===== src/rtl/if_pc_ctrl.sv =====
// Instruction-fetch PC controller: owns the PC, requests instruction words and registers them into the IF/ID outputs.
// Latency: a word accepted on one rising edge appears on if_* on the next; one bubble cycle after reset and after every redirect.
// Backpressure: stall with a live if_valid holds if_*, pc and fetch_count and drops imem_req; imem_addr stays put while memory is waiting.
module if_pc_ctrl #(
  parameter logic [31:0] RESET_PC = 32'h00000000
) (
  input  logic        clk,
  input  logic        rst,
  input  logic        stall,
  input  logic        redirect,
  input  logic [31:0] redirect_pc,
  output logic        imem_req,
  output logic [31:0] imem_addr,
  input  logic        imem_valid,
  input  logic [31:0] imem_rdata,
  output logic        if_valid,
  output logic [31:0] if_pc,
  output logic [31:0] if_instr,
  output logic [31:0] if_npc,
  output logic [31:0] fetch_count
);

  localparam logic [1:0] S_BOOT  = 2'd0;
  localparam logic [1:0] S_FETCH = 2'd1;
  localparam logic [1:0] S_FLUSH = 2'd2;

  logic [1:0]  state;
  logic [1:0]  state_nxt;
  logic [31:0] pc;
  logic [31:0] pc_plus4;
  logic        hold;
  logic        accept;

  // Address arithmetic wraps naturally at 2^32.
  assign pc_plus4 = pc + 32'd4;

  // A live instruction that the hazard unit is holding blocks new fetches.
  assign hold = stall & if_valid;

  // Request only in FETCH and never while reset is applied.
  assign imem_req  = ~rst & (state == S_FETCH) & ~hold;
  assign imem_addr = pc;

  // A returned word is taken only when it answers our own request and no redirect kills it.
  assign accept = (state == S_FETCH) & imem_req & imem_valid & ~redirect;

  // Next-state decode: redirect always lands in FLUSH, BOOT and FLUSH each last one cycle.
  always_comb begin
    state_nxt = state;
    if (redirect) begin
      state_nxt = S_FLUSH;
    end else begin
      case (state)
        S_BOOT:  state_nxt = S_FETCH;
        S_FETCH: state_nxt = S_FETCH;
        S_FLUSH: state_nxt = S_FETCH;
        default: state_nxt = S_BOOT;
      endcase
    end
  end

  // State register.
  always_ff @(posedge clk) begin
    if (rst) begin
      state <= S_BOOT;
    end else begin
      state <= state_nxt;
    end
  end

  // PC: reload on redirect, advance on accept, otherwise hold (keeps imem_addr stable during waits).
  always_ff @(posedge clk) begin
    if (rst) begin
      pc <= RESET_PC;
    end else if (redirect) begin
      pc <= redirect_pc;
    end else if (accept) begin
      pc <= pc_plus4;
    end
  end

  // IF/ID valid: set on accept, cleared by redirect or by a bubble, held while stalled.
  always_ff @(posedge clk) begin
    if (rst) begin
      if_valid <= 1'b0;
    end else if (redirect) begin
      if_valid <= 1'b0;
    end else if (accept) begin
      if_valid <= 1'b1;
    end else if (state != S_FETCH || !hold) begin
      if_valid <= 1'b0;
    end
  end

  // IF/ID payload and delivery counter only move when a word is accepted.
  always_ff @(posedge clk) begin
    if (rst) begin
      if_pc       <= 32'd0;
      if_instr    <= 32'd0;
      if_npc      <= 32'd0;
      fetch_count <= 32'd0;
    end else if (accept) begin
      if_pc       <= pc;
      if_instr    <= imem_rdata;
      if_npc      <= pc_plus4;
      fetch_count <= fetch_count + 32'd1;
    end
  end

endmodule


===== config.mk =====
export PLATFORM = asap7
export DESIGN_NAME = if_pc_ctrl
export DESIGN_NICKNAME = d
export VERILOG_FILES = /design/src/rtl/if_pc_ctrl.sv
export SDC_FILE = /design/constraint.sdc
export NUM_CORES = 1
export LEC_CHECK = 0
export BUFFER_PORTS_ARGS = -buffer_cell BUFx3_ASAP7_75t_R
export CAP_MARGIN = 40
export CELL_PAD_IN_SITES_DETAIL_PLACEMENT = 1
export CELL_PAD_IN_SITES_GLOBAL_PLACEMENT = 1
export CORE_ASPECT_RATIO = 0.7
export CORE_MARGIN = 1.2
export CORE_UTILIZATION = 45
export CORNER = WC
export DETAILED_ROUTE_END_ITERATION = 12
export PLACE_DENSITY = 0.89
export SLEW_MARGIN = 30
export SYNTH_ARGS = -nofsm -noshare
export SYNTH_HDL_FRONTEND = slang
export SYNTH_SLANG_ARGS = --single-unit

===== constraint.sdc =====
# times in ps, capacitances in fF
create_clock -name clk -period 930 [get_ports clk]
set_input_delay 46.5 -clock clk [delete_from_list [all_inputs] [get_ports clk]]
set_output_delay 46.5 -clock clk [all_outputs]
set_load 1 [all_outputs]

==> flow_summary.yaml, run 1 <==
outcome:
  status: "complete, no violations"
floorplanning:
  rows: 49
  dieArea_um2: 343
  coreArea_um2: 254
  die_height_um: 15.9
  dieWidth_um: 21.6
  num_io_pins: 231
  initial_core_util: 0.459
pwr:
  p_seq_frac: 0.444
  fin_total_pwr_uw: 385
  peakVddDrop_uv: 1170
  internal-power_uw: 300
  switching_share: 0.214
  p_per_area_nw_per_um2: 2660
  p_leak_nw: 2220
  clkPwrFrac: 0.456
  p_sw_uw: 82.4
  power.share.combinational: 0.100
timing:
  skew_ps: 8.11
  drv_slew: 0
  rsz0062_at_grt: "false"
  finalCritPeriodShare: 0.658
  finalCriticalPeriod_ps: 612
  final_hold_viol_count: 0
  setup_slack_ps: 318
  slew_headroom: 0.340
  tightest_slew_ps: 211
  timing.hold.ws_ps: 6.14
  setup_viol: 0
  finalSetupTns_ps: 0
  max_freq_ghz: 1.64
worst_setup_path:
  cp.arrival_ps: 716
  worstSetupEndpointType: "flip-flop"
  cp_slowest_cell: "OR5x1"
  crit_path_max_fanout: 13
  crit_family: "simple AND/OR/NAND/NOR gates"
  critPathLaunchType: "flip-flop"
  reg2reg_depth: 7
  cpPeakStageDelay_ps: 141
  critical_path_buf_inv_count: 2
  cp.required_ps: 1035
  path_depth: 7
  crit_chain: "OR5x1 > OR4x1 > OR4x1 > INVx1 > AO21x1 > AO32x1 > BUFx2"
  path_common_cell: "OR4x1"
  critPathKind: "flip-flop to flip-flop"
cts:
  path_clk_slew_ps: 26
  cts_tree: "done"
  clockBufferDepth: 2
  clk_latency_ps: 126
  cts_inserted_buffers: 17
  clock-sinks: 161
  h-tree-depth: 4
  root_buffer: "BUFx4"
global_routing:
  grt_max_degree: 82
  grt_pass1_vias: 8789
  overflow: 0
  grt_pass1_wl_um: 4760
  track_usage: 0.110
yosys:
  syn_area_per_cell_um2: 0.119
  yosysWarnings: 1
  synth_top_cell_by_area: "DFFHQNx1"
  synth_nets: 1047
  synth_seq_area_share: 0.403
  synthCells: 978
  yosysMostFrequentCell: "INVx1"
  async_flop_share: 0
  netlist_area_um2: 116
  yosysTopAreaCellShare: 0.403
  ys_types: 30
  ys_top_cells_by_area: "DFFHQNx1 40%, BUFx2 9.0%, OA211x2 7.8%"
  yosys_most_used_dff: "DFFHQNx1"
  ys_ff_latch: 161
  ys_top_cells_by_count: "173 x INVx1, 161 x DFFHQNx1, 144 x BUFx2"
layout:
  utilization: 0.570
  drive_gt1_frac: 0.475
  final_nets: 1264
  fin_cells: 1306
  multi_input_comb_area_um2: 51.4
  syn_to_final_growth_pct: 24.1
  diodes: 0
  fillCellCount: 1867
  regArea_um2: 46.9
  final_area_um2: 145
hold_path:
  hold_depth: 5
  hold_path_class: "input pin to flip-flop"
placed_design:
  dpl_worst_slack_ps: 340
  place_area_um2: 131
  dp_hpwl_um: 2240
  place_inst: 1177
  place_congestion: 0.559
  io_buffer_count: 230
run:
  drv_cap: 0
drt:
  via_count: 9201
  drc: 0
  postRouteAntennaNets: 0
  routed_wl_um: 3150
  dr.pass1.iters: 4
  avgViaCountPerCell: 7.05
  wl_per_cell_um: 2.41
  dr.first_iter.drc_count: 189
-- kinds of logic (layout without fill, tap and decap cells) --
family	count (synthesis)	after routing	synth area share
buffers and inverters	318	548	0.156
AOI/OAI and AO/OA	191	191	0.182
xor gates and xnor gates	28	28	0.0387
and+or+nand+nor	280	280	0.220
DFF	161	161	0.403
-- registers in the layout, indices dropped and copies added, names as in the netlist --
register     count
if_valid         1
if_npc          30
if_instr        32
state            2
imem_addr       32
fetch_count     32
if_pc           32
-- layout by cell type (no fill, tap or decap), drive strengths merged --
cell type    n
BUF        373
INV        175
DFFHQN     161
OA211       78
NAND2       68
OR3         48
AO21        45
OR2         44
AND2        31
OR4         28
XNOR2       28
AND3        23
OAI21       23
NOR2        20
OA21        16
OR5         11
AO32        10
AOI21        8
NOR3         3
AND4         3
AOI22        3
AO221        2
AOI211       2
AO22         2
AO211        1
NAND3        1
AOI221       1
-- worst reg2reg max path, stage by stage (launching register included) --
cell and delay, ps:
DFFHQNx1 104, OR5x1 141, OR4x1 121, OR4x1 97, INVx1 30, AO21x1 33
AO32x1 36, BUFx2 28
-- power by group through the flow --
| stage | sequential, mW | combinational [mW] | clock (mW) |
|---|---|---|---|
| finish | 0.171 | 0.0385 | 0.176 |
| global route | 0.171 | 0.0405 | 0.182 |
| CTS | 0.171 | 0.0382 | 0.177 |
| detailed placement | 0.176 | 0.0326 | 0 |
| global placement | 0.176 | 0.0319 | 0 |
| floorplan | 0.175 | 0.0224 | 0 |
-- worst paths after layout --
path,from,to,slack (ps)
max,imem_addr[3],imem_addr[30],318
min,redirect_pc[28],imem_addr[28],6
max reg2reg,imem_addr[3],imem_addr[30],318
min reg2reg,if_npc[22],if_npc[22],77
-- layout make-up --
cell class | count | area share
sequential | 161 | 0.325
inverter | 173 | 0.0527
clock inverter | 2 | 0.00101
multi-input combinational | 499 | 0.355
tap | 98 | 0.0198
clock buffer | 30 | 0.0442
timing repair buffer | 343 | 0.202
-- routing by layer --
metal  up-vias  track usage  routed length (µm)
M1        3533            -                   -
M2        4940        0.255                1230
M3         580        0.212                1430
M4         144       0.0398                 353
M5           2       0.0312                 142
M6           2            0                   0
M7           -            0                   0
-- timing repair --
item,4_1_cts,5_1_grt
hold buffers,93,2
hold endpoints to repair,70,2
setup endpoints to repair,0,0
setup buffers,0,0
gates resized for setup,0,0
(Power assumes the default switching activity.)
==> run 2: changes to the inputs <==
- ABC_AREA: unset -> 1
- CORE_UTILIZATION: 45 -> 42
- PLACE_DENSITY: 0.89 -> 0.83
- clock period: 930 -> 630 ps (I/O delays scaled with it)
==> run 2 against run 1 <==
- first-iteration DRC count increased by 7.9%
- synthesized cell count grew 4.3%
- via count grew 15%
- sequential power up 46%
- utilization grew 0.86 points
- critical path depth increased by 1
- total power increased by 43%
- hold slack improved by 1.4 ps
- count of clock-buffer cells in the layout decreased by 5
- sequential share of layout area decreased by 4.3 points
- area after synthesis rose by 6.8%
- fmax rose by 21%
- critical endpoint is now fetch_count[19]
==> flow_summary.yaml, run 2 <==
yosys:
  syn_area_per_cell_um2: 0.122
  synthCells: 1020
  ys_types: 29
  yosysTopAreaCellShare: 0.378
  synth_top_cell_by_area: "DFFHQNx1"
  synth_seq_area_share: 0.378
  netlist_area_um2: 124
  ys_top_cells_by_area: "DFFHQNx1 38%, OA21x2 12%, AOI21x1 8.1%"
  yosysMostFrequentCell: "INVx1"
  ys_top_cells_by_count: "186 x INVx1, 161 x DFFHQNx1, 148 x OA21x2"
  async_flop_share: 0
  yosys_most_used_dff: "DFFHQNx1"
  synth_nets: 1089
  ys_ff_latch: 161
  yosysWarnings: 1
layout:
  diodes: 0
  final_nets: 1503
  fillCellCount: 2173
  final_cell_mix: "234 x BUFx3, 205 x BUFx2, 184 x INVx1, 161 x DFFHQNx1, 148 x OA21x2"
  mostFrequentLayoutCell: "BUFx3"
  fin_cells: 1551
  drive_gt1_frac: 0.473
  utilization: 0.578
  syn_to_final_growth_pct: 34.1
cts:
  h-tree-depth: 4
  root_buffer: "BUFx4"
  cts_tree: "done"
  clockBufferDepth: 2
  post-cts-setup-buffer-count: 0
  post_cts_resized: 0
  cts_inserted_buffers: 17
  path_clk_slew_ps: 26
  clock-sinks: 161
  clk_latency_ps: 128
global_routing:
  track_usage: 0.115
  grt_pass1_wl_um: 5620
  grt_max_degree: 67
  grt_pass1_vias: 10200
  overflow: 0
placed_design:
  place_inst: 1316
  place_congestion: 0.558
  io_buffer_count: 230
  dpl_worst_slack_ps: 150
  dp_hpwl_um: 2530
timing:
  finalCriticalPeriod_ps: 505
  rsz0062_at_grt: "false"
  tightest_slew_ps: 199
  drv_slew: 0
  finalSetupTns_ps: 0
  skew_ps: 9.33
  setup_viol: 0
  setup_slack_ps: 125
  finalCritPeriodShare: 0.802
  slew_headroom: 0.378
  max_freq_ghz: 1.98
  final_hold_viol_count: 0
floorplanning:
  coreArea_um2: 288
  dieWidth_um: 23.0
  dieArea_um2: 386
  rows: 52
  initial_core_util: 0.432
  num_io_pins: 231
  die_height_um: 16.8
worst_setup_path:
  crit_path_max_fanout: 43
  cpPeakStageDelay_ps: 97
  cp_slowest_cell: "BUFx3"
  cp.required_ps: 728
  crit_chain: "INVx1 > NOR2x1 > NAND3x2 > NOR2x2 > INVx4 > BUFx3 > NAND2x1 > AOI21x1"
  critical_path_buf_inv_count: 3
  crit_family: "buffers and inverters"
  cp.arrival_ps: 603
  worstSetupEndpointType: "flip-flop"
  critPathKind: "flip-flop to flip-flop"
  critPathLaunchType: "flip-flop"
drt:
  routed_wl_um: 3650
  drc: 0
  avgViaCountPerCell: 6.84
  via_count: 10600
  dr.first_iter.drc_count: 204
  wl_per_cell_um: 2.35
  postRouteAntennaNets: 0
  dr.pass1.iters: 4
pwr:
  p_per_area_nw_per_um2: 3310
  p_leak_nw: 2510
  peakVddDrop_uv: 1640
run:
  drv_cap: 0
hold_path:
  hold_path_class: "input pin to flip-flop"
outcome:
  status: "complete, no violations"
run 2: cell families (layout without fill, tap and decap cells):
logic type,count (synthesis),count (layout),synth area share
xor+xnor,7,7,0.00903
flops,161,161,0.378
buf+inv,245,672,0.104
simple gates,300,300,0.237
compound gates,307,307,0.273
run 2: what timing repair did:
item,in CTS,in global routing
setup endpoints to repair,0,0
hold endpoints to repair,83,0
hold buffers,201,0
run 2: path summary, 6_finish.rpt:
| kind | from | endpoint | slack [ps] | cells past startpoint |
|---|---|---|---|---|
| hold reg to reg | fetch_count[6] | fetch_count[6] | 94 | 1 |
| hold / removal | rst | fetch_count[12] | 8 | 5 |
| setup / recovery | state[1] | fetch_count[19] | 125 | 8 |
| setup reg to reg | state[1] | fetch_count[19] | 125 | 8 |
run 2: area by class of cell:
class / instances / area, µm² / share of cell area
timing repair buffer: 451 / 37.9 / 0.227
sequential: 161 / 46.9 / 0.282
inverter: 189 / 8.40 / 0.0504
clock buffer: 25 / 5.12 / 0.0307
tap: 104 / 3.03 / 0.0182
multi-input combinational: 614 / 64.4 / 0.387
clock inverter: 7 / 0.860 / 0.00516
run 2: where the power goes:
part | internal, mW | switching (mW) | leakage, nW
combinational | 0.0360 | 0.0305 | 1980
sequential | 0.244 | 0.00386 | 414
clock | 0.137 | 0.0977 | 116
total | 0.417 | 0.132 | 2510
run 2: per-stage QoR:
stage / area, µm² / total power, mW / hold slack [ps]
floorplan: 124 / 0.287 / 41.1
global placement: 144 / 0.306 / 66.7
detailed placement: 146 / 0.308 / 67.2
CTS: 166 / 0.552 / 1.81
global route: 167 / 0.564 / 0.814
finish: 167 / 0.552 / 7.56
run 2: metal layers:
metal / wire [µm] / GRT usage / share of wire / up-vias
M7: 0 / 0 / 0 / -
M6: 0 / 0 / 0 / 0
M5: 121 / 0.0276 / 0.033 / 0
M4: 362 / 0.0419 / 0.099 / 128
M3: 1590 / 0.209 / 0.44 / 585
M2: 1580 / 0.285 / 0.43 / 5852
M1: - / - / - / 4050
run 2: worst min-delay path: stages:
cell and delay (ps):
BUFx2 19, BUFx2 24, BUFx5 37, AO21x1 27
NOR2x1 15
==> run 3: changes to the inputs <==
- ABC_AREA: 1 -> 0
- CORE_UTILIZATION: 42 -> 37
- PLACE_DENSITY: 0.83 -> 0.79
- clock period: 630 -> 440 ps (I/O delays scaled with it)
==> run 3 against run 2 <==
- the flow now finishes with violations (negative setup slack)
- fmax increased by 4.8%
- largest cell class unchanged
- highest routed layer unchanged
- clock skew decreased by 1.6 ps
- combinational power increased by 43%
- critical path type unchanged
==> flow_summary.yaml, run 3 (synthesis gave the netlist of run 1 again) <==
outcome:
  status: "finished, violations left"
  violations: "negative setup slack"
timing:
  finalCritPeriodShare: 1.10
  tightest_slew_ps: 214
  slew_headroom: 0.330
  finalSetupTns_ps: -596
  rsz0062_at_grt: "true"
  skew_ps: 7.72
  finalCriticalPeriod_ps: 482
  max_freq_ghz: 2.08
  final_hold_viol_count: 0
  setup_viol: 41
  drv_slew: 0
  setup_slack_ps: -41.9
pwr:
  p_seq_frac: 0.442
  p_per_area_nw_per_um2: 5090
  p_leak_nw: 2470
  peakVddDrop_uv: 2760
  internal-power_uw: 626
  power.share.combinational: 0.122
  p_sw_uw: 177
  clkPwrFrac: 0.436
  switching_share: 0.219
global_routing:
  track_usage: 0.100
  grt_pass1_vias: 9494
  overflow: 0
  grt_pass1_wl_um: 5180
  grt_max_degree: 90
cts:
  root_buffer: "BUFx4"
  h-tree-depth: 4
  cts_inserted_buffers: 17
  path_clk_slew_ps: 25
  clockBufferDepth: 2
  clk_latency_ps: 126
  clock-sinks: 161
  cts_tree: "done"
drt:
  via_count: 10000
  dr.first_iter.drc_count: 171
  routed_wl_um: 3450
  postRouteAntennaNets: 0
  wl_per_cell_um: 2.31
  avgViaCountPerCell: 6.73
  drc: 0
  dr.pass1.iters: 5
worst_setup_path:
  critPathKind: "flip-flop to flip-flop"
  r2r-end: "imem_addr[20]"
  r2r_slack_ps: -42
  cp_slowest_cell: "OR5x1"
  crit_path_max_fanout: 4
  reg2reg_depth: 7
  path_common_cell: "OR5x1"
  cp.arrival_ps: 584
  cp.required_ps: 543
  critPathLaunchType: "flip-flop"
  reg2reg_from: "imem_addr[6]"
  cpPeakStageDelay_ps: 97
  worstSetupEndpointType: "flip-flop"
  crit_chain: "OR5x1 > BUFx6f > OR4x1 > OR5x1 > AND2x2 > OR3x1 > NAND2x1"
layout:
  final_cell_mix: "258 x BUFx2, 246 x BUFx3, 172 x INVx1, 161 x DFFHQNx1, 78 x OA211x2"
  regArea_um2: 46.9
  final_nets: 1441
  fillCellCount: 2196
  drive_gt1_frac: 0.548
  mostFrequentLayoutCell: "BUFx2"
  diodes: 0
  multi_input_comb_area_um2: 51.7
  syn_to_final_growth_pct: 35.9
placed_design:
  dp_hpwl_um: 2430
  io_buffer_count: 230
  dpl_worst_slack_ps: -42.3
  place_congestion: 0.562
run:
  drv_cap: 0
floorplanning:
  rows: 54
  coreArea_um2: 308
  dieArea_um2: 407
  num_io_pins: 231
  initial_core_util: 0.378
  die_height_um: 17.2
  dieWidth_um: 23.6
hold_path:
  min-delay-start: "redirect_pc[29]"
  hold_path_class: "input pin to flip-flop"
  hold_depth: 6
  min_to: "imem_addr[29]"
## run 3: cell count changes in the layout (fill, tap and decap cells not counted), sizes merged, moves of 19 or more
cell and change:
BUF +73, INV -19, OA211 +77, OR2 +43, OR4 +28, AO21 +25, AOI21 -78, NOR2 -84
OR3 +41, AOI22 -23, OA21 -132, XNOR2 +28, NAND2 -42
## run 3: cell type report
type / instances / share of cell area
multi-input cells: 499 / 0.327
clock inverters: 3 / 0.00138
inverters: 173 / 0.0481
flip-flops and latches: 161 / 0.297
well taps: 108 / 0.0199
clock buffers: 29 / 0.0376
repair buffers: 520 / 0.270
## run 3: worst max-delay path by stage
stage                 start             to  slack, ps  cells after the start
2_1_floorplan  imem_addr[3]     if_npc[31]        -74                      8
3_3_place_gp   imem_addr[6]  imem_addr[20]        -36                      7
3_5_place_dp   imem_addr[6]  imem_addr[20]        -42                      7
4_1_cts        imem_addr[2]  imem_addr[20]        -40                      7
5_1_grt        imem_addr[6]  imem_addr[20]        -54                      7
6_report       imem_addr[6]  imem_addr[20]        -42                      7
## run 3: through the flow
step / hold WS [ps] / utilization / power [mW] / instance area (µm²) / instances
after global routing: 0.120 / 0.514 / 0.824 / 158 / 1493
after global placement: 57.6 / 0.449 / 0.444 / 138 / 1284
after CTS: 0.462 / 0.508 / 0.806 / 156 / 1476
after floorplan: 31.6 / - / 0.415 / 117 / 978
after detailed placement: 57.6 / 0.449 / 0.445 / 138 / 1284
final: 6.46 / 0.514 / 0.805 / 158 / 1493
## run 3: routing by layer
layer	GRT usage	wire length, µm	vias up
M5	0.0271	142	0
M1	-	-	3886
M3	0.187	1560	570
M4	0.0348	314	147
M7	0	0	-
M2	0.240	1440	5439
M6	0	0	0
## run 3: power by group through the flow
stage	logic (mW)	clock network [mW]	registers, mW
4_1_cts	0.0965	0.353	0.356
3_3_place_gp	0.0768	0	0.367
5_1_grt	0.103	0.365	0.356
2_1_floorplan	0.0463	0	0.368
6_report	0.0982	0.351	0.356
3_5_place_dp	0.0774	0	0.367
## run 3: timing repair
action                                  in CTS  in global routing
gates resized for setup                     10                 20
endpoints found under the setup margin      69                105
hold endpoints to repair                    73                  5
setup buffers                                4                 12
pin swaps                                   40                 19
hold buffers                               156                  5
## run 3: worst max-delay path: cells and delay by family, from the launching register on
kind / cells / cell delay [ps]
AND/OR/NAND/NOR: 6 / 338
buffers and inverters: 1 / 39
flip-flops: 1 / 80
